This design was run with modified .lib files in place of the original ASAP7 PDK's. Gate delays, capacitances and power were changed (see the excerpt below), so these are not the results of the original ASAP7. The PDK's .lef, .gds and wire RC files are unchanged.

<file path="src/rtl/regfile_wr_arbiter.sv">
// regfile_wr_arbiter: shares the regfile write port, WB priority over a debug FIFO drained on idle cycles, stall on starvation; REGARB_STATS_EN builds conflict_cnt
module regfile_wr_arbiter #(
  parameter int BUS_WIDTH  = 32,
  parameter int FIFO_DEPTH = 4,
  parameter int MAX_WAIT   = 8
) (
  input  logic                 clk,
  input  logic                 rst,
  input  logic                 wb_wr,
  input  logic [4:0]           wb_addr,
  input  logic [BUS_WIDTH-1:0] wb_data,
  input  logic                 dbg_valid,
  output logic                 dbg_ready,
  input  logic [4:0]           dbg_addr,
  input  logic [BUS_WIDTH-1:0] dbg_data,
  output logic                 rf_wr,
  output logic [4:0]           rf_addr,
  output logic [BUS_WIDTH-1:0] rf_data,
  output logic                 stall_req,
  output logic                 dbg_grant,
  output logic [15:0]          conflict_cnt
);
  localparam int AW = $clog2(FIFO_DEPTH);
  localparam logic [7:0] MW = 8'(MAX_WAIT);
  logic [4:0]           addr_mem [FIFO_DEPTH];
  logic [BUS_WIDTH-1:0] data_mem [FIFO_DEPTH];
  logic [AW:0]          wr_ptr, rd_ptr;
  logic [7:0]           wait_cnt, wait_nxt;
  logic                 empty, full, push, pop, blocked;
  logic [4:0]           head_addr;
  assign empty     = wr_ptr == rd_ptr;
  assign full      = (wr_ptr[AW] != rd_ptr[AW]) && (wr_ptr[AW-1:0] == rd_ptr[AW-1:0]);
  assign dbg_ready = !rst && !full;
  assign push      = dbg_valid && dbg_ready;
  assign pop       = !rst && !wb_wr && !empty;
  assign blocked   = !empty && wb_wr;
  assign dbg_grant = pop;
  assign head_addr = addr_mem[rd_ptr[AW-1:0]];
  assign rf_wr     = !rst && (wb_wr || (pop && head_addr != 5'd0));
  assign rf_addr   = wb_wr ? wb_addr : head_addr;
  assign rf_data   = wb_wr ? wb_data : data_mem[rd_ptr[AW-1:0]];
  assign wait_nxt  = pop ? 8'd0 : (blocked && wait_cnt != MW) ? wait_cnt + 8'd1 : wait_cnt;
  always_ff @(posedge clk or posedge rst) begin
    if (rst) begin
      wr_ptr    <= '0;
      rd_ptr    <= '0;
      wait_cnt  <= '0;
      stall_req <= 1'b0;
    end else begin
      wr_ptr    <= wr_ptr + (AW+1)'(push);
      rd_ptr    <= rd_ptr + (AW+1)'(pop);
      wait_cnt  <= wait_nxt;
      stall_req <= !pop && (stall_req || wait_nxt == MW);
    end
  end
  always_ff @(posedge clk) begin
    if (push) begin
      addr_mem[wr_ptr[AW-1:0]] <= dbg_addr;
      data_mem[wr_ptr[AW-1:0]] <= dbg_data;
    end
  end
`ifdef REGARB_STATS_EN
  logic [15:0] conf;
  always_ff @(posedge clk or posedge rst) begin
    if (rst) conf <= '0;
    else conf <= (blocked && conf != 16'hFFFF) ? conf + 16'd1 : conf;
  end
  assign conflict_cnt = conf;
`else
  assign conflict_cnt = 16'h0;
`endif
endmodule

</file>
<file path="config.mk">
export PLATFORM = asap7
export DESIGN_NAME = regfile_wr_arbiter
export DESIGN_NICKNAME = d
export VERILOG_FILES = /design/src/rtl/regfile_wr_arbiter.sv
export SDC_FILE = /design/constraint.sdc
export NUM_CORES = 1
export LEC_CHECK = 0
export ABC_CLOCK_PERIOD_IN_PS = 430
export BC_NLDM_LIB_FILES = /design/modified/asap7sc7p5t_AO_RVT_FF_nldm_211120.lib /design/modified/asap7sc7p5t_INVBUF_RVT_FF_nldm_220122.lib /design/modified/asap7sc7p5t_OA_RVT_FF_nldm_211120.lib /design/modified/asap7sc7p5t_SIMPLE_RVT_FF_nldm_211120.lib /design/modified/asap7sc7p5t_SEQ_RVT_FF_nldm_220123.lib
export BUFFER_PORTS_ARGS = -buffer_cell BUFx2_ASAP7_75t_R
export CORE_MARGIN = 1
export CORE_UTILIZATION = 45
export CORNER = BC
export CTS_CLUSTER_SIZE = 30
export DETAILED_ROUTE_END_ITERATION = 16
export PLACE_DENSITY = 0.67
export SYNTH_ARGS = -nofsm -noshare
export SYNTH_HDL_FRONTEND = slang
export SYNTH_SLANG_ARGS = --single-unit
</file>
<file path="constraint.sdc">
# times in ps, capacitances in fF
create_clock -name clk -period 430 [get_ports clk]
set_clock_uncertainty 20 [all_clocks]
set_input_delay 64.5 -clock clk [delete_from_list [all_inputs] [get_ports clk]]
set_output_delay 64.5 -clock clk [all_outputs]
set_load 2 [all_outputs]
</file>
<file path="asap7_excerpts/config.mk">
# Some lines of asap7/config.mk
# A value set with ?= is a default, which the design's own settings replace.
export DONT_USE_CELLS          = *x1p*_ASAP7* *xp*_ASAP7*
export DONT_USE_CELLS          += SDF* ICG*
export IO_PLACER_H             ?= M4
export IO_PLACER_V             ?= M5
export PLACE_DENSITY ?= 0.60
export MIN_ROUTING_LAYER       ?= M2
export MIN_CLK_ROUTING_LAYER   ?= M4
export MAX_ROUTING_LAYER       ?= M7
</file>
<file path="asap7_excerpts/tech.lef">
# Some lines of asap7/lef/asap7_tech_1x_201209.lef
LAYER M1
  TYPE ROUTING ;
  DIRECTION VERTICAL ;
  PITCH 0.036 ;
  WIDTH 0.018 ;
END M1
LAYER M2
  TYPE ROUTING ;
  DIRECTION HORIZONTAL ;
  WIDTH 0.018 ;
  PITCH 0.045 0.036 ;
END M2
LAYER M3
  TYPE ROUTING ;
  DIRECTION VERTICAL ;
  PITCH 0.036 ;
  WIDTH 0.018 ;
END M3
LAYER M4
  TYPE ROUTING ;
  DIRECTION HORIZONTAL ;
  PITCH 0.048 ;
  WIDTH 0.024 ;
END M4
LAYER M5
  TYPE ROUTING ;
  DIRECTION VERTICAL ;
  PITCH 0.048 ;
  WIDTH 0.024 ;
END M5
LAYER M6
  TYPE ROUTING ;
  DIRECTION HORIZONTAL ;
  PITCH 0.064 ;
  WIDTH 0.032 ;
END M6
LAYER M7
  TYPE ROUTING ;
  DIRECTION VERTICAL ;
  PITCH 0.064 ;
  WIDTH 0.032 ;
  TYPE ROUTING ;
  DIRECTION VERTICAL ;
END M7
# Some lines of asap7/lef/asap7sc7p5t_28_R_1x_220121a.lef
SITE asap7sc7p5t
  CLASS CORE ;
  SIZE 0.054 BY 0.270 ;
END asap7sc7p5t
</file>
<file path="asap7_excerpts/setRC.tcl">
# Some lines of asap7/setRC.tcl
# kohm/um and fF/um, for estimates until the routed wires are extracted.
set_layer_rc -layer M2 -resistance 4.62311E-02 -capacitance 1.84542E-01
set_layer_rc -layer M3 -resistance 3.63251E-02 -capacitance 1.53955E-01
set_layer_rc -layer M4 -resistance 2.03083E-02 -capacitance 1.89434E-01
set_layer_rc -layer M5 -resistance 1.93005E-02 -capacitance 1.71593E-01
set_layer_rc -layer M6 -resistance 1.18619E-02 -capacitance 1.76146E-01
set_layer_rc -layer M7 -resistance 1.25311E-02 -capacitance 1.47030E-01
set_wire_rc -signal -resistance 3.23151E-02 -capacitance 1.73323E-01
set_wire_rc -clock -resistance 5.13971E-02 -capacitance 1.44549E-01
</file>
<file path="asap7_excerpts/modified/cells.lib">
/* modified .lib (not the original values) */
/* An excerpt, not the whole library; the values are the modified ones that the flow read. It holds,
   for a selection of cell families, the type with the most instances after synthesis of the first
   run. Some cells of the worst setup path after layout of the first run are included. Delay tables
   are given for some arcs of that path, cut to the rows and columns near its slews and loads. Of an
   arc's conditions, only those that set its delay on the path are kept. The other tables are
   samples, cut to their first index points. Units and nominal conditions, the same in each file,
   are given once. Other cells, attributes and tables are omitted. */
/* /design/modified/asap7sc7p5t_AO_RVT_FF_nldm_211120.lib (modified) */
library (asap7sc7p5t_AO_RVT_FF_nldm_211120) {
  delay_model : table_lookup;
  capacitive_load_unit (1,ff);
  leakage_power_unit : "1pW";
  time_unit : "1ps";
  voltage_unit : "1V";
  nom_voltage : 0.77;
  lu_table_template (delay_template_7x7_x1) {
    variable_1 : input_net_transition;
    variable_2 : total_output_net_capacitance;
  }
  cell (AO21x1_ASAP7_75t_R) {
    area : 0.08748;
    leakage_power () {
      value : 73.8136;
    }
    pin (Y) {
      direction : output;
      function : "(A1 * A2) + (B)";
      timing () {
        related_pin : "A1";
        timing_sense : positive_unate;
        timing_type : combinational;
        cell_rise (delay_template_7x7_x1) {
          index_1 ("5, 10, 20");
          index_2 ("0.72, 1.44");
          values ( \
            "23.8727, 28.2767", \
            "25.5725, 29.9837", \
            "28.3869, 32.8787" \
          );
        }
      }
    }
    pin (A1) {
      direction : input;
      capacitance : 0.483606;
      rise_capacitance : 0.483606;
      fall_capacitance : 0.477046;
    }
    pin (A2) {
      direction : input;
      capacitance : 0.494655;
      rise_capacitance : 0.494655;
      fall_capacitance : 0.494521;
    }
    pin (B) {
      direction : input;
      capacitance : 0.494881;
      rise_capacitance : 0.488918;
      fall_capacitance : 0.494881;
    }
  }
}
/* /design/modified/asap7sc7p5t_INVBUF_RVT_FF_nldm_220122.lib (modified) */
library (asap7sc7p5t_INVBUF_RVT_FF_nldm_211120) {
  lu_table_template (delay_template_7x7_x1) {
    variable_1 : input_net_transition;
    variable_2 : total_output_net_capacitance;
  }
  cell (BUFx12_ASAP7_75t_R) {
    area : 0.23328;
    pin (Y) {
      direction : output;
      function : "A";
      timing () {
        related_pin : "A";
        timing_sense : positive_unate;
        timing_type : combinational;
        cell_fall (delay_template_7x7_x1) {
          index_1 ("10, 20, 40, 80");
          index_2 ("11.52, 23.04, 46.08");
          values ( \
            "28.4352, 32.9497, 40.615", \
            "33.1557, 37.6702, 45.3251", \
            "41.432, 46.0341, 53.7317", \
            "53.2488, 58.1599, 66.1719" \
          );
        }
      }
    }
    pin (A) {
      direction : input;
      capacitance : 1.2026;
      rise_capacitance : 1.19989;
      fall_capacitance : 1.2026;
    }
  }
  cell (BUFx2_ASAP7_75t_R) {
    area : 0.0729;
    leakage_power () {
      value : 66.9735;
    }
    pin (Y) {
      direction : output;
      function : "A";
    }
    pin (A) {
      direction : input;
      capacitance : 0.519338;
      rise_capacitance : 0.519338;
      fall_capacitance : 0.519035;
    }
  }
  cell (BUFx6f_ASAP7_75t_R) {
    area : 0.1458;
    pin (Y) {
      direction : output;
      function : "A";
      timing () {
        related_pin : "A";
        timing_sense : positive_unate;
        timing_type : combinational;
        cell_fall (delay_template_7x7_x1) {
          index_1 ("10, 20, 40");
          index_2 ("2.88, 5.76");
          values ( \
            "18.1765, 20.3784", \
            "22.3592, 24.5952", \
            "28.3624, 30.7224" \
          );
        }
      }
    }
    pin (A) {
      direction : input;
      capacitance : 1.19984;
      rise_capacitance : 1.19984;
      fall_capacitance : 1.19666;
    }
  }
  cell (INVx1_ASAP7_75t_R) {
    area : 0.04374;
    leakage_power () {
      value : 25.4406;
    }
    pin (Y) {
      direction : output;
      function : "!A";
      timing () {
        related_pin : "A";
        timing_sense : negative_unate;
        timing_type : combinational;
        cell_rise (delay_template_7x7_x1) {
          index_1 ("5, 10");
          index_2 ("0.72, 1.44");
          values ( \
            "5.86879, 8.10032", \
            "7.5389, 10.0005" \
          );
        }
      }
    }
    pin (A) {
      direction : input;
      capacitance : 0.587996;
      rise_capacitance : 0.587963;
      fall_capacitance : 0.587996;
    }
  }
}
/* /design/modified/asap7sc7p5t_OA_RVT_FF_nldm_211120.lib (modified) */
library (asap7sc7p5t_OA_RVT_FF_nldm_211120) {
  lu_table_template (delay_template_7x7_x1) {
    variable_1 : input_net_transition;
    variable_2 : total_output_net_capacitance;
  }
  power_lut_template (power_template_7x7_x1) {
    variable_1 : input_transition_time;
    variable_2 : total_output_net_capacitance;
  }
  cell (OA211x2_ASAP7_75t_R) {
    area : 0.11664;
    pin (Y) {
      direction : output;
      function : "(A1 * B * C) + (A2 * B * C)";
      timing () {
        related_pin : "B";
        timing_sense : positive_unate;
        timing_type : combinational;
        when : "(A1 * A2 * C)";
        cell_fall (delay_template_7x7_x1) {
          index_1 ("5, 10");
          index_2 ("1.44, 2.88, 5.76");
          values ( \
            "30.1737, 33.5708, 38.967", \
            "32.0423, 35.4355, 40.8442" \
          );
        }
      }
    }
    pin (A1) {
      direction : input;
      capacitance : 0.535754;
      rise_capacitance : 0.531273;
      fall_capacitance : 0.535754;
    }
    pin (A2) {
      direction : input;
      capacitance : 0.564715;
      rise_capacitance : 0.564366;
      fall_capacitance : 0.564715;
    }
    pin (B) {
      direction : input;
      capacitance : 0.432647;
      rise_capacitance : 0.432647;
      fall_capacitance : 0.425988;
    }
    pin (C) {
      direction : input;
      capacitance : 0.442788;
      rise_capacitance : 0.442788;
      fall_capacitance : 0.434751;
    }
  }
  cell (OA21x2_ASAP7_75t_R) {
    area : 0.10206;
    leakage_power () {
      value : 97.0823;
    }
    pin (Y) {
      direction : output;
      function : "(A1 * B) + (A2 * B)";
      timing () {
        related_pin : "A2";
        timing_sense : positive_unate;
        timing_type : combinational;
        cell_fall (delay_template_7x7_x1) {
          index_1 ("10, 20, 40");
          index_2 ("1.44, 2.88");
          values ( \
            "21.5797, 24.4518", \
            "25.1196, 28.0056", \
            "30.6544, 33.6607" \
          );
        }
      }
      internal_power () {
        related_pin : "B";
        when : "(!A1 * A2)";
        rise_power (power_template_7x7_x1) {
          index_1 ("5, 10, 20");
          index_2 ("1.44, 2.88, 5.76");
          values ( \
            "0.203412, 0.212825, 0.223315", \
            "0.197885, 0.206673, 0.217721", \
            "0.193429, 0.199718, 0.203592" \
          );
        }
      }
    }
    pin (A1) {
      direction : input;
      capacitance : 0.612173;
      rise_capacitance : 0.604019;
      fall_capacitance : 0.612173;
    }
    pin (A2) {
      direction : input;
      capacitance : 0.642005;
      rise_capacitance : 0.642005;
      fall_capacitance : 0.641937;
    }
    pin (B) {
      direction : input;
      capacitance : 0.629958;
      rise_capacitance : 0.629958;
      fall_capacitance : 0.622959;
    }
  }
}
/* /design/modified/asap7sc7p5t_SIMPLE_RVT_FF_nldm_211120.lib (modified) */
library (asap7sc7p5t_SIMPLE_RVT_FF_nldm_250407) {
  lu_table_template (delay_template_7x7) {
    variable_1 : input_net_transition;
    variable_2 : total_output_net_capacitance;
  }
  power_lut_template (power_template_7x7) {
    variable_1 : input_transition_time;
    variable_2 : total_output_net_capacitance;
  }
  cell (AND2x2_ASAP7_75t_R) {
    area : 0.08748;
    cell_leakage_power : 50.2642;
    leakage_power () {
      value : 50.2642;
    }
    pin (Y) {
      direction : output;
      function : "(A * B)";
      timing () {
        related_pin : "A";
        timing_sense : positive_unate;
        timing_type : combinational;
        cell_rise (delay_template_7x7) {
          index_1 ("5, 10, 20");
          index_2 ("1.44, 2.88");
          values ( \
            "15.686, 18.3719", \
            "16.733, 19.4163", \
            "18.6015, 21.2991" \
          );
        }
      }
    }
    pin (A) {
      direction : input;
      capacitance : 0.384558;
      rise_capacitance : 0.384558;
      fall_capacitance : 0.37688;
    }
    pin (B) {
      direction : input;
      capacitance : 0.392367;
      rise_capacitance : 0.391775;
      fall_capacitance : 0.392367;
    }
  }
  cell (NAND2x1_ASAP7_75t_R) {
    area : 0.08748;
    cell_leakage_power : 74.4833;
    leakage_power () {
      value : 74.4833;
    }
    pin (Y) {
      direction : output;
      function : "(!A) + (!B)";
      timing () {
        related_pin : "A";
        timing_sense : negative_unate;
        timing_type : combinational;
        cell_rise (delay_template_7x7) {
          index_1 ("5, 10, 20");
          index_2 ("0.72, 1.44");
          values ( \
            "9.46103, 11.9038", \
            "11.4607, 13.918", \
            "14.999, 17.9229" \
          );
        }
      }
      internal_power () {
        related_pin : "B";
        rise_power (power_template_7x7) {
          index_1 ("5, 10, 20");
          index_2 ("0.72, 1.44, 2.88");
          values ( \
            "0.152805, 0.167066, 0.180113", \
            "0.139367, 0.15174, 0.16613", \
            "0.134617, 0.142018, 0.151948" \
          );
        }
      }
    }
    pin (A) {
      direction : input;
      capacitance : 0.992662;
      rise_capacitance : 0.992662;
      fall_capacitance : 0.961685;
    }
    pin (B) {
      direction : input;
      capacitance : 0.994106;
      rise_capacitance : 0.992625;
      fall_capacitance : 0.994106;
    }
  }
  cell (NOR2x1_ASAP7_75t_R) {
    area : 0.08748;
    cell_leakage_power : 54.5888;
    leakage_power () {
      value : 54.5888;
    }
    pin (Y) {
      direction : output;
      function : "(!A * !B)";
      timing () {
        related_pin : "A";
        timing_sense : negative_unate;
        timing_type : combinational;
        cell_rise (delay_template_7x7) {
          index_1 ("5, 10, 20");
          index_2 ("0.72, 1.44, 2.88");
          values ( \
            "10.7085, 13.6899, 19.5212", \
            "12.632, 15.7086, 21.569", \
            "15.1101, 18.7782, 25.2901" \
          );
        }
      }
    }
    pin (A) {
      direction : input;
      capacitance : 1.07855;
      rise_capacitance : 1.04222;
      fall_capacitance : 1.07855;
    }
    pin (B) {
      direction : input;
      capacitance : 1.09315;
      rise_capacitance : 1.09315;
      fall_capacitance : 1.09121;
    }
  }
  cell (OR3x1_ASAP7_75t_R) {
    area : 0.08748;
    cell_leakage_power : 64.0699;
    leakage_power () {
      value : 64.0699;
    }
    pin (Y) {
      direction : output;
      function : "(A) + (B) + (C)";
    }
    pin (A) {
      direction : input;
      capacitance : 0.555641;
      rise_capacitance : 0.555641;
      fall_capacitance : 0.554597;
    }
    pin (B) {
      direction : input;
      capacitance : 0.521209;
      rise_capacitance : 0.511241;
      fall_capacitance : 0.521209;
    }
    pin (C) {
      direction : input;
      capacitance : 0.549328;
      rise_capacitance : 0.538189;
      fall_capacitance : 0.549328;
    }
  }
  cell (OR4x1_ASAP7_75t_R) {
    area : 0.10206;
    pin (Y) {
      direction : output;
      function : "(A) + (B) + (C) + (D)";
      timing () {
        related_pin : "A";
        timing_sense : positive_unate;
        timing_type : combinational;
        cell_fall (delay_template_7x7) {
          index_1 ("5, 10, 20");
          index_2 ("0.72, 1.44, 2.88");
          values ( \
            "23.6528, 26.7864, 31.9196", \
            "24.7965, 27.9344, 33.056", \
            "27.7446, 30.8673, 35.9836" \
          );
        }
      }
    }
    pin (A) {
      direction : input;
      capacitance : 0.558391;
      rise_capacitance : 0.558391;
      fall_capacitance : 0.557073;
    }
    pin (B) {
      direction : input;
      capacitance : 0.521598;
      rise_capacitance : 0.511822;
      fall_capacitance : 0.521598;
    }
    pin (C) {
      direction : input;
      capacitance : 0.520484;
      rise_capacitance : 0.509716;
      fall_capacitance : 0.520484;
    }
    pin (D) {
      direction : input;
      capacitance : 0.535877;
      rise_capacitance : 0.52417;
      fall_capacitance : 0.535877;
    }
  }
  cell (TIEHIx1_ASAP7_75t_R) {
    area : 0.04374;
    cell_leakage_power : 0.761064;
    leakage_power () {
      value : 0.761064;
    }
    pin (H) {
      direction : output;
      function : "1";
    }
  }
  cell (XOR2x2_ASAP7_75t_R) {
    area : 0.16038;
    cell_leakage_power : 113.558;
    leakage_power () {
      value : 113.558;
    }
    pin (Y) {
      direction : output;
      function : "(A * !B) + (!A * B)";
      timing () {
        related_pin : "A";
        timing_sense : non_unate;
        timing_type : combinational;
        cell_rise (delay_template_7x7) {
          index_1 ("5, 10");
          index_2 ("1.44, 2.88");
          values ( \
            "34.9716, 38.8856", \
            "37.1931, 41.1133" \
          );
        }
      }
    }
    pin (A) {
      direction : input;
      capacitance : 0.716995;
      rise_capacitance : 0.661478;
      fall_capacitance : 0.716995;
    }
    pin (B) {
      direction : input;
      capacitance : 0.778853;
      rise_capacitance : 0.778853;
      fall_capacitance : 0.774144;
    }
  }
}
/* /design/modified/asap7sc7p5t_SEQ_RVT_FF_nldm_220123.lib (modified) */
library (asap7sc7p5t_SEQ_RVT_FF_nldm_220123) {
  lu_table_template (delay_template_7x7) {
    variable_1 : input_net_transition;
    variable_2 : total_output_net_capacitance;
  }
  power_lut_template (passive_power_template_7x1) {
    variable_1 : input_transition_time;
  }
  cell (DFFASRHQNx1_ASAP7_75t_R) {
    area : 0.37908;
    pin (QN) {
      direction : output;
      function : "IQN";
      timing () {
        related_pin : "CLK";
        timing_sense : non_unate;
        timing_type : rising_edge;
        cell_fall (delay_template_7x7) {
          index_1 ("5, 10, 20");
          index_2 ("1.44, 2.88");
          values ( \
            "67.536, 78.0835", \
            "70.1031, 80.6518", \
            "74.7724, 85.3355" \
          );
        }
      }
    }
    pin (CLK) {
      direction : input;
      capacitance : 0.367301;
      rise_capacitance : 0.367301;
      fall_capacitance : 0.367159;
    }
    pin (D) {
      direction : input;
      capacitance : 0.455103;
      rise_capacitance : 0.455103;
      fall_capacitance : 0.452973;
    }
    pin (RESETN) {
      direction : input;
      capacitance : 0.586124;
      rise_capacitance : 0.586124;
      fall_capacitance : 0.584221;
    }
    pin (SETN) {
      direction : input;
      capacitance : 0.850056;
      rise_capacitance : 0.84834;
      fall_capacitance : 0.850056;
    }
    ff (IQN,IQNN) {
      clear : "!SETN";
      clocked_on : "CLK";
      next_state : "!D";
      preset : "!RESETN";
    }
  }
  cell (DFFHQNx1_ASAP7_75t_R) {
    area : 0.2916;
    leakage_power () {
      value : 120.558;
    }
    pin (QN) {
      direction : output;
      function : "IQN";
    }
    pin (CLK) {
      direction : input;
      capacitance : 0.381067;
      rise_capacitance : 0.377738;
      fall_capacitance : 0.381067;
      internal_power () {
        when : "(!D * !QN)";
        fall_power (passive_power_template_7x1) {
          index_1 ("5, 10, 20");
          values ( \
            "0.489058, 0.485111, 0.481597" \
          );
        }
      }
    }
    pin (D) {
      direction : input;
      capacitance : 0.453585;
      rise_capacitance : 0.453585;
      fall_capacitance : 0.452057;
    }
    ff (IQN,IQNN) {
      clocked_on : "CLK";
      next_state : "!D";
    }
  }
}
</file>
The following results are with the modified .lib, not the original.
The excerpt's cells in the synthesized netlist of the first run
{"lib_cell": "NAND2x1", "count": 223, "area_um2": 19.508}
{"lib_cell": "OA21x2", "count": 187, "area_um2": 19.085}
{"lib_cell": "DFFHQNx1", "count": 148, "area_um2": 43.157}
{"lib_cell": "INVx1", "count": 84, "area_um2": 3.674}
{"lib_cell": "OA211x2", "count": 76, "area_um2": 8.865}
{"lib_cell": "BUFx2", "count": 57, "area_um2": 4.155}
{"lib_cell": "OR3x1", "count": 43, "area_um2": 3.762}
{"lib_cell": "DFFASRHQNx1", "count": 15, "area_um2": 5.686}
{"lib_cell": "BUFx6f", "count": 14, "area_um2": 2.041}
{"lib_cell": "OR4x1", "count": 7, "area_um2": 0.714}
{"lib_cell": "AND2x2", "count": 6, "area_um2": 0.525}
{"lib_cell": "XOR2x2", "count": 5, "area_um2": 0.802}
{"lib_cell": "AO21x1", "count": 4, "area_um2": 0.350}
{"lib_cell": "NOR2x1", "count": 1, "area_um2": 0.087}
{"lib_cell": "TIEHIx1", "count": 1, "area_um2": 0.044}
{"lib_cell": "other types (14)", "count": 41, "area_um2": 4.986}
{"lib_cell": "total", "count": 912, "area_um2": 117.442}

Slew, load and delay along the final worst setup path of the first run
With extracted wires. A load is pins plus wire; the timer also models wire resistance, so a delay can differ from the table's value at that load.
{"block": "layout_path_start", "path_kind": "register to output", "launch_clk_at_ps": 83.8}
{"lib_cell": "DFFASRHQNx1", "pins": "CLK->QN", "edge_in_out": "rise->fall", "wire_delay_in_ps": 0.0, "input_slew_ps": 15.9, "fanout": 2, "load_fF": 2.09, "arc_delay_ps": 77.5, "out_arrival_ps": 161.3}
{"lib_cell": "BUFx12", "pins": "A->Y", "edge_in_out": "fall->fall", "wire_delay_in_ps": 0.2, "input_slew_ps": 38.5, "fanout": 8, "load_fF": 12.57, "arc_delay_ps": 40.7, "out_arrival_ps": 202.2}
{"lib_cell": "BUFx6f", "pins": "A->Y", "edge_in_out": "fall->fall", "wire_delay_in_ps": 1.9, "input_slew_ps": 18.9, "fanout": 2, "load_fF": 3.17, "arc_delay_ps": 22.0, "out_arrival_ps": 226.1}
{"lib_cell": "OA211x2", "pins": "B->Y", "edge_in_out": "fall->fall", "wire_delay_in_ps": 0.5, "input_slew_ps": 9.0, "fanout": 2, "load_fF": 1.70, "arc_delay_ps": 32.2, "out_arrival_ps": 258.7}
{"lib_cell": "OR4x1", "pins": "A->Y", "edge_in_out": "fall->fall", "wire_delay_in_ps": 0.2, "input_slew_ps": 14.0, "fanout": 1, "load_fF": 1.18, "arc_delay_ps": 27.9, "out_arrival_ps": 286.8}
{"lib_cell": "OA31x2", "pins": "A2->Y", "edge_in_out": "fall->fall", "wire_delay_in_ps": 0.1, "input_slew_ps": 13.4, "fanout": 1, "load_fF": 1.12, "arc_delay_ps": 21.4, "out_arrival_ps": 308.4}
{"lib_cell": "OA21x2", "pins": "A2->Y", "edge_in_out": "fall->fall", "wire_delay_in_ps": 0.1, "input_slew_ps": 10.3, "fanout": 1, "load_fF": 1.25, "arc_delay_ps": 21.3, "out_arrival_ps": 329.8}
{"lib_cell": "BUFx6f", "pins": "A->Y", "edge_in_out": "fall->fall", "wire_delay_in_ps": 0.1, "input_slew_ps": 11.0, "fanout": 1, "load_fF": 2.21, "arc_delay_ps": 18.0, "out_arrival_ps": 347.9}
{"block": "layout_capture", "arrival_time_ps": 348.1, "t_required_ps": 345.5, "slack_ps": -2.6}

The following results are with the modified .lib, not the original.
==> results of run 1 <==
==> cells in the final DEF (no fill, tap or decap), types with 15 or more instances in the layout <==
master and instances:
BUFx3 19, OA211x2 76, NAND2x1 223, TIEHIx1 15, OR3x1 42, INVx1 81
BUFx2 183, OA21x2 187, TIELOx1 16, BUFx10 16, DFFHQNx1 148, BUFx6f 22
DFFASRHQNx1 15
==> layer usage <==
| layer | vias to the layer above | track usage [%] | share of wire, % |
|---|---|---|---|
| M1 | 3361 | - | - |
| M4 | 87 | 2.40 | 7.5 |
| M3 | 340 | 15.9 | 46 |
| M5 | 0 | 2.63 | 3.8 |
| M7 | - | 0 | 0 |
| M2 | 4539 | 20.0 | 43 |
| M6 | 0 | 0 | 0 |
==> stage by stage <==
| step | utilization [%] | TNS, ps | power (mW) | area (sq um) |
|---|---|---|---|---|
| 2_1_floorplan | - | 0 | 2.05 | 119 |
| 3_3_place_gp | 48.9 | 0 | 2.18 | 125 |
| 3_5_place_dp | 48.9 | 0 | 2.19 | 125 |
| 4_1_cts | 54.5 | -86.3 | 2.74 | 140 |
| 5_1_grt | 55.5 | -154 | 2.91 | 142 |
| 6_report | 55.5 | -2.64 | 2.80 | 142 |
==> cell type report <==
type | instances | area, sq um
fill | 1337 | 114
multi-input combinational | 578 | 57.3
sequential | 163 | 48.8
timing repair buffer | 233 | 20.3
clock buffer | 20 | 4.33
inverter | 84 | 3.73
tap | 118 | 3.44
clock inverter | 12 | 2.96
tie | 31 | 1.36
==> final timing paths <==
path | startpoint | end | slack, ps
worst min register to register | data_mem[3][13] | data_mem[3][13] | 47
worst max register to register | rd_ptr[0] | wr_ptr[2] | 17
max in group asynchronous | rst | rd_ptr[0] | 357
worst min-delay path | rst | wait_cnt[2] | 2
worst max-delay path | rd_ptr[0] | rf_wr | -3
min in group clk | dbg_data[26] | data_mem[2][26] | 8
==> worst max-delay path, stage by stage, from the launching register on <==
cell and delay, ps:
DFFASRHQNx1 78, BUFx12 41, BUFx6f 22, OA211x2 32
OR4x1 28, OA31x2 21, OA21x2 21, BUFx6f 18
==> power groups by stage <==
stage / sequential (mW) / clock (mW) / combinational (mW)
2_1_floorplan: 0.885 / 0 / 1.16
3_3_place_gp: 0.902 / 0 / 1.28
3_5_place_dp: 0.902 / 0 / 1.29
4_1_cts: 0.887 / 0.491 / 1.36
5_1_grt: 0.902 / 0.506 / 1.51
6_report: 0.886 / 0.484 / 1.43
==> cells by family after synthesis <==
kind of cell / after synthesis / share of synthesized area (%)
XOR/XNOR: 10 / 1.38
flip-flops: 163 / 41.6
AO/OA/AOI/OAI: 275 / 25.2
AND/OR/NAND/NOR: 293 / 22.0
other: 2 / 0.0745
buffers and inverters: 169 / 9.75
==> flip-flops by register name, indices dropped and copies added, names as in the netlist <==
name and count:
wr_ptr 3, rd_ptr 3, stall_req 1, data_mem 128, wait_cnt 8, addr_mem 20
==> repair_timing <==
item | in CTS | in global routing
setup buffers | 10 | 6
gates cloned | 3 | 3
resized for setup | 21 | 47
hold buffers | 77 | 0
setup endpoints to repair | 39 | 35
pin swaps | 2 | 7
endpoints found under the hold margin | 164 | 0
==> impl_metrics.json, run 1 <==
{
  "tritoncts": "done",
  "p_leak_nw": 73.5,
  "failed_checks": "setup timing",
  "finalHoldWorstSlack_ps": 1.61,
  "synth_most_common_cell": "NAND2x1",
  "rows": 59,
  "post_synth_main_area_contributors": "DFFHQNx1 37%, NAND2x1 17%, OA21x2 16%, OA211x2 7.5%, DFFASRHQNx1 4.8%",
  "cp.arrival_ps": 348,
  "port-buffer-count": 118,
  "intPower_mw": 1.77,
  "drv.max_cap_violation_count": 0,
  "final_max_slew_viol_count": 0,
  "m4RoutedLength_um": 170,
  "ff2ff_path_depth": 7,
  "grt_first_pass_wirelength_um": 3560,
  "syn_area_sq_um": 117,
  "layout_area_growth_over_synthesis_pct": 21.1,
  "total_length_of_routed_wires_um": 2280,
  "finalSetupViolCount": 1,
  "synthesis.instances": 912,
  "layout_min_cycle_time_ps": 433,
  "vias": 8327,
  "timing.fmax_mhz": 2310,
  "end_kind": "output pin",
  "setup.worst_path.class": "register to output pin",
  "dpl.hpwl_um": 1410,
  "die-height_um": 18.2,
  "htree_levels": 4,
  "dr.first_iter.drc_count": 105,
  "postSynthRegisterBits": 163,
  "max-vdd-ir-drop_mv": 7.74,
  "post_route_drc_violation_count": 0,
  "globalplace.congestion": 0.530,
  "synth_top_area_share_pct": 36.7,
  "design.portCount": 135,
  "floorplan.initialDensity_pct": 45.8,
  "post-place-cells": 1111,
  "cp_max_fo": 8,
  "cts.sink_count": 163,
  "power_density_nw_per_um2": 19700,
  "max-clock-path-buffers": 2,
  "worst-slew-pin-transition_ps": 109,
  "netlist_top_cells_count": "223 x NAND2x1, 187 x OA21x2, 148 x DFFHQNx1",
  "dieWidth_um": 18.2,
  "timing.final.ws_setup_ps": -2.64,
  "slew_headroom_pct": 66.1,
  "clockRootBuffer": "BUFx4",
  "pwr-share-seq_pct": 31.6,
  "report.final.hold_viol_count": 0,
  "m2_length_um": 981,
  "finalCritPeriodShare_pct": 101,
  "wp_data_required_ps": 346,
  "net-switching-power_mw": 1.03,
  "largest_net_degree_at_the_start_of_global_routing": 53,
  "insertion_delay_ps": 85,
  "clk_pin_slew_worst_paths_ps": 18,
  "run_status": "finished, violations left",
  "power.share.combinational_pct": 51.1,
  "synth_cell_types": 29,
  "fin_nets": 1186,
  "post-synth-top-area-cell": "DFFHQNx1",
  "die-area_sq_um": 330,
  "preCtsSetupSlack_ps": 17.9,
  "fin_cells": 1239,
  "swShare_pct": 36.7,
  "routed_wire_length_per_instance_um": 1.84,
  "grt_remaining_overflow": 0,
  "ant_nets": 0,
  "timing.hold.worst.class": "input port to async pin",
  "m3WireLength_um": 1040,
  "core_sq_um": 256,
  "synth.yosys.seq_area_share_pct": 41.6,
  "synthFlopType": "DFFHQNx1",
  "syn_avg_cell_area_sq_um": 0.129,
  "clock_power_share_pct": 17.3,
  "cts_buffers": 17,
  "vias_per_cell": 6.72,
  "track_usage_pct": 8.34,
  "grt_setup_unrepaired": "true",
  "first_global_vias": 7715,
  "synth-warning-count": 1,
  "drive_above_1_share_pct": 49.8,
  "diodes": 0,
  "async_reset_ff_share_pct": 9.20,
  "critical_path_launch_point_type": "register",
  "detailedRoute.firstPassIterationCount": 3
}
Note: power is estimated with default switching activity, not from simulation.
==> inputs of run 2 (changes only) <==
- CORE_MARGIN: 1 -> default
- SKIP_CTS_REPAIR_TIMING: default -> 1
The following results are with the modified .lib, not the original.
==> impl_metrics.json, run 2 (synthesis gave the netlist of run 1 again) <==
{
  "run_status": "finished, violations left",
  "failed_checks": "setup timing",
  "dr.first_iter.drc_count": 138,
  "r2r_slack_ps": 29,
  "layout.cells.most_common_list": "221 x NAND2x1, 187 x OA21x2, 172 x BUFx2",
  "drv.max_cap_violation_count": 0,
  "htree_levels": 4,
  "cp.arrival_ps": 366,
  "insertion_delay_ps": 85,
  "post_route_drc_violation_count": 0,
  "drive_above_1_share_pct": 50.5,
  "setup.worst_path.class": "register to output pin",
  "wp_data_required_ps": 346,
  "critical_path_launch_point_type": "register",
  "fin_nets": 1200,
  "floorplan.initialDensity_pct": 45.8,
  "die-area_sq_um": 330,
  "m3WireLength_um": 1060,
  "die-height_um": 18.2,
  "worst-slew-pin-transition_ps": 112,
  "layout_min_cycle_time_ps": 450,
  "intPower_mw": 1.86,
  "clock_power_share_pct": 16.6,
  "p_leak_nw": 76.5,
  "power_density_nw_per_um2": 20000,
  "reg_area_sq_um": 48.8,
  "max-vdd-ir-drop_mv": 7.82,
  "power.share.combinational_pct": 52.8,
  "timing.hold.worst.class": "input port to async pin",
  "worstPathBufferInverterCount": 2,
  "m2_length_um": 1000,
  "cp_num_cells": 7,
  "first_global_vias": 7232,
  "largest_register_ffs": 128,
  "grt_remaining_overflow": 0,
  "grt_setup_unrepaired": "true",
  "diodes": 0,
  "critPathTopFamily": "compound AO/OA/AOI/OAI gates",
  "globalplace.congestion": 0.530,
  "design.portCount": 135,
  "routed_wire_length_per_instance_um": 1.85,
  "net-switching-power_mw": 1.05,
  "preCtsSetupSlack_ps": 17.9,
  "grt_first_pass_wirelength_um": 3350,
  "vias_per_cell": 6.76,
  "finalCritPeriodShare_pct": 105,
  "report.final.hold_viol_count": 0,
  "timing.fmax_mhz": 2220,
  "fillerInstances": 1319,
  "crit_chain": "BUFx10 > NAND2x1 > OA211x2 > AO21x1 > OA31x2 > OA21x2 > BUFx6f",
  "slowest_delay_ps": 89,
  "timing.critical_path.slowest_stage_cell": "DFFASRHQNx1",
  "dpl.hpwl_um": 1410,
  "cts_buffers": 17,
  "slew_headroom_pct": 64.9,
  "port-buffer-count": 118,
  "timing.final.ws_setup_ps": -20.2,
  "clk_pin_slew_worst_paths_ps": 18,
  "end_kind": "output pin",
  "vias": 8475,
  "swShare_pct": 36.2,
  "dieWidth_um": 18.2,
  "largest_net_degree_at_the_start_of_global_routing": 69,
  "r2r-start": "rd_ptr[1]",
  "post-route-util_pct": 56.8,
  "max-clock-path-buffers": 2,
  "cp_max_fo": 36,
  "area_used_by_multi_input_combinational_logic_sq_um": 57.3,
  "tritoncts": "done",
  "total_length_of_routed_wires_um": 2320,
  "worst_r2r_endpoint": "wr_ptr[2]",
  "layout_area_growth_over_synthesis_pct": 24.0,
  "finalSetupViolCount": 25,
  "m4RoutedLength_um": 172,
  "detailedRoute.firstPassIterationCount": 3,
  "mostFrequentLayoutCell": "NAND2x1",
  "ff2ff_path_depth": 6,
  "ant_nets": 0,
  "rows": 59,
  "core_sq_um": 256,
  "cts.sink_count": 163,
  "pwr-share-seq_pct": 30.6,
  "clockRootBuffer": "BUFx4",
  "final_max_slew_viol_count": 0,
  "track_usage_pct": 7.86,
  "timing.critical_path.from": "rd_ptr[1]"
}
[run 2: worst max path at each step]
| stage | to | slack (ps) |
|---|---|---|
| floorplan | data_mem[3][10] | 100 |
| global placement | rf_wr | 20 |
| detailed placement | rf_wr | 18 |
| CTS | rf_wr | -76 |
| global route | rf_wr | -31 |
| finish | rf_wr | -20 |
[run 2: cell type report]
type | instances | share of cell area (%)
multi-input combinational | 578 | 39.3
sequential | 163 | 33.5
timing repair buffer | 247 | 16.3
clock buffer | 20 | 2.97
inverter | 84 | 2.55
tap | 118 | 2.36
clock inverter | 12 | 2.03
tie | 31 | 0.931
[run 2: layer usage]
metal	up-vias	GRT usage (%)	part of all wire, %
M2	4622	18.9	43
M7	-	0	0
M5	0	2.72	3.5
M6	0	0	0
M4	93	2.53	7.4
M1	3389	-	-
M3	371	14.6	46
[run 2: metrics by stage]
stage          cell area (sq um)  TNS (ps)  total power [mW]  hold WS [ps]  std cells
2_1_floorplan                119         0              2.05          32.3        941
3_3_place_gp                 125         0              2.18          46.8       1111
3_5_place_dp                 125         0              2.19          46.7       1111
4_1_cts                      133     -1328              2.67         -34.0       1143
5_1_grt                      146      -410              3.02          1.57       1253
6_report                     146      -105              2.91          2.32       1253
[run 2: power by group through the flow]
stage,Combinational [mW],Sequential [mW],Clock [mW]
after floorplan,1.16,0.885,0
after global placement,1.28,0.902,0
after detailed placement,1.29,0.902,0
after CTS,1.29,0.889,0.491
after global routing,1.61,0.906,0.507
final,1.54,0.890,0.484
[run 2: worst min-delay path, stage by stage]
cell and delay (ps):
BUFx2 14, BUFx2 20, BUFx2 19, INVx1 38
==> inputs of run 3 (changes only) <==
- CORE_UTILIZATION: 45 -> 58
- PLACE_DENSITY: 0.67 -> 0.87
The following results are with the modified .lib, not the original.
==> impl_metrics.json, run 3 (synthesis gave the netlist of run 1 again) <==
{
  "run_status": "finished, violations left",
  "failed_checks": "setup timing",
  "port-buffer-count": 118,
  "p_leak_nw": 71.8,
  "die-area_sq_um": 263,
  "timing.setup.tns_ps": -2.66,
  "fin_cells": 1219,
  "cp.arrival_ps": 348,
  "worst-slew-pin-transition_ps": 117,
  "grt_remaining_overflow": 0,
  "finalSetupViolCount": 1,
  "timing.fmax_mhz": 2310,
  "finalHoldWorstSlack_ps": 3.46,
  "track_usage_pct": 9.78,
  "design.portCount": 135,
  "vias_per_cell": 6.92,
  "clk_pin_slew_worst_paths_ps": 16,
  "largest_net_degree_at_the_start_of_global_routing": 57,
  "dpl.hpwl_um": 1400,
  "final_max_slew_viol_count": 0,
  "total_length_of_routed_wires_um": 2270,
  "ant_nets": 0,
  "finalCritPeriodShare_pct": 101,
  "drive_above_1_share_pct": 49.5,
  "vias": 8438,
  "m2_length_um": 837,
  "cts.sink_count": 163,
  "die-height_um": 16.2,
  "max-clock-path-buffers": 2,
  "diodes": 0,
  "clockRootBuffer": "BUFx4",
  "layout.cells.most_common_list": "222 x NAND2x1, 194 x BUFx2, 187 x OA21x2",
  "fillerInstances": 986,
  "setup.worst_path.class": "register to output pin",
  "grt_setup_unrepaired": "true",
  "dr.first_iter.drc_count": 202,
  "max-vdd-ir-drop_mv": 5.59,
  "routed_wire_length_per_instance_um": 1.86,
  "wp_data_required_ps": 346,
  "layout_area_growth_over_synthesis_pct": 17.8,
  "detailedRoute.firstPassIterationCount": 6,
  "first_global_vias": 7424,
  "post-route-util_pct": 69.4,
  "dieWidth_um": 16.2,
  "report.final.hold_viol_count": 0,
  "floorplan.initialDensity_pct": 58.9,
  "post_route_drc_violation_count": 0,
  "layout_min_cycle_time_ps": 433,
  "end_kind": "output pin",
  "cp_max_fo": 22,
  "htree_levels": 4,
  "fin_nets": 1180,
  "rows": 52,
  "largest_register_ffs": 128,
  "power_density_nw_per_um2": 19700,
  "globalplace.congestion": 0.550,
  "dpl_cell_area_sq_um": 125,
  "m4RoutedLength_um": 216,
  "route.top_layer_used": "M5",
  "drv.max_cap_violation_count": 0,
  "mostFrequentLayoutCell": "NAND2x1",
  "post-place-cells": 1101,
  "m3WireLength_um": 1130,
  "critical_path_launch_point_type": "register",
  "timing.hold.worst.class": "input port to async pin",
  "layout_cell_area_excl_fill_sq_um": 138,
  "insertion_delay_ps": 83,
  "tritoncts": "done",
  "slew_headroom_pct": 63.3,
  "grt_first_pass_wirelength_um": 3400,
  "cts_buffers": 17,
  "timing.final.ws_setup_ps": -2.66,
  "core_sq_um": 199
}
==> run 3: cell count changes in the layout (fill, tap and decap cells not counted), sizes merged <==
cell	before	now
BUF	267	247
CKINVDC	8	1
INV	88	95
==> run 3: path summary, 6_finish.rpt <==
kind / end / from / cells after the start / slack (ps)
worst min-delay path: wait_cnt[2] / rst / 4 / 3
min in group clk: wait_cnt[5] / rst / 3 / 9
max in group asynchronous: rd_ptr[1] / rst / 4 / 363
worst max-delay path: rf_wr / rd_ptr[1] / 8 / -3
worst min register to register: data_mem[1][17] / data_mem[1][17] / 2 / 47
worst max register to register: wr_ptr[2] / wr_ptr[1] / 5 / 45
==> run 3: area by class of cell <==
cell class              count  area [sq um]  share of cell area (%)
multi-input cells         578          57.2                    41.4
flip-flops and latches    163          48.8                    35.3
repair buffers            227          18.8                    13.6
clock buffers              20          4.18                    3.02
inverters                  84          3.70                    2.68
well taps                 104          3.03                    2.19
tie cells                  31          1.36                   0.980
clock inverters            12          1.21                   0.875
==> run 3: metrics by stage <==
step | total power [mW] | setup WS [ps]
global placement | 2.17 | 51.5
floorplan | 2.05 | 100
CTS | 2.64 | -43.5
global route | 2.83 | -16.2
detailed placement | 2.19 | 47.1
finish | 2.73 | -2.66
==> run 3: critical path, stage by stage, from the launching register on <==
cell and delay [ps]:
DFFASRHQNx1 66, BUFx3 28, BUFx10 32, NAND2x1 9, OA211x2 31, AO21x1 38, OA31x2 23, OA21x2 21
BUFx6f 18
==> run 3: power by group <==
part	internal, mW	switching [mW]
clock	0.251	0.196
combinational	0.777	0.614
sequential	0.698	0.194
total	1.73	1.00
==> run 3: layer usage <==
metal  vias up  track usage [%]
M1        3350                -
M5           0             3.43
M4         101             3.29
M6           0                0
M3         490             19.1
M2        4497             22.0
M7           -                0
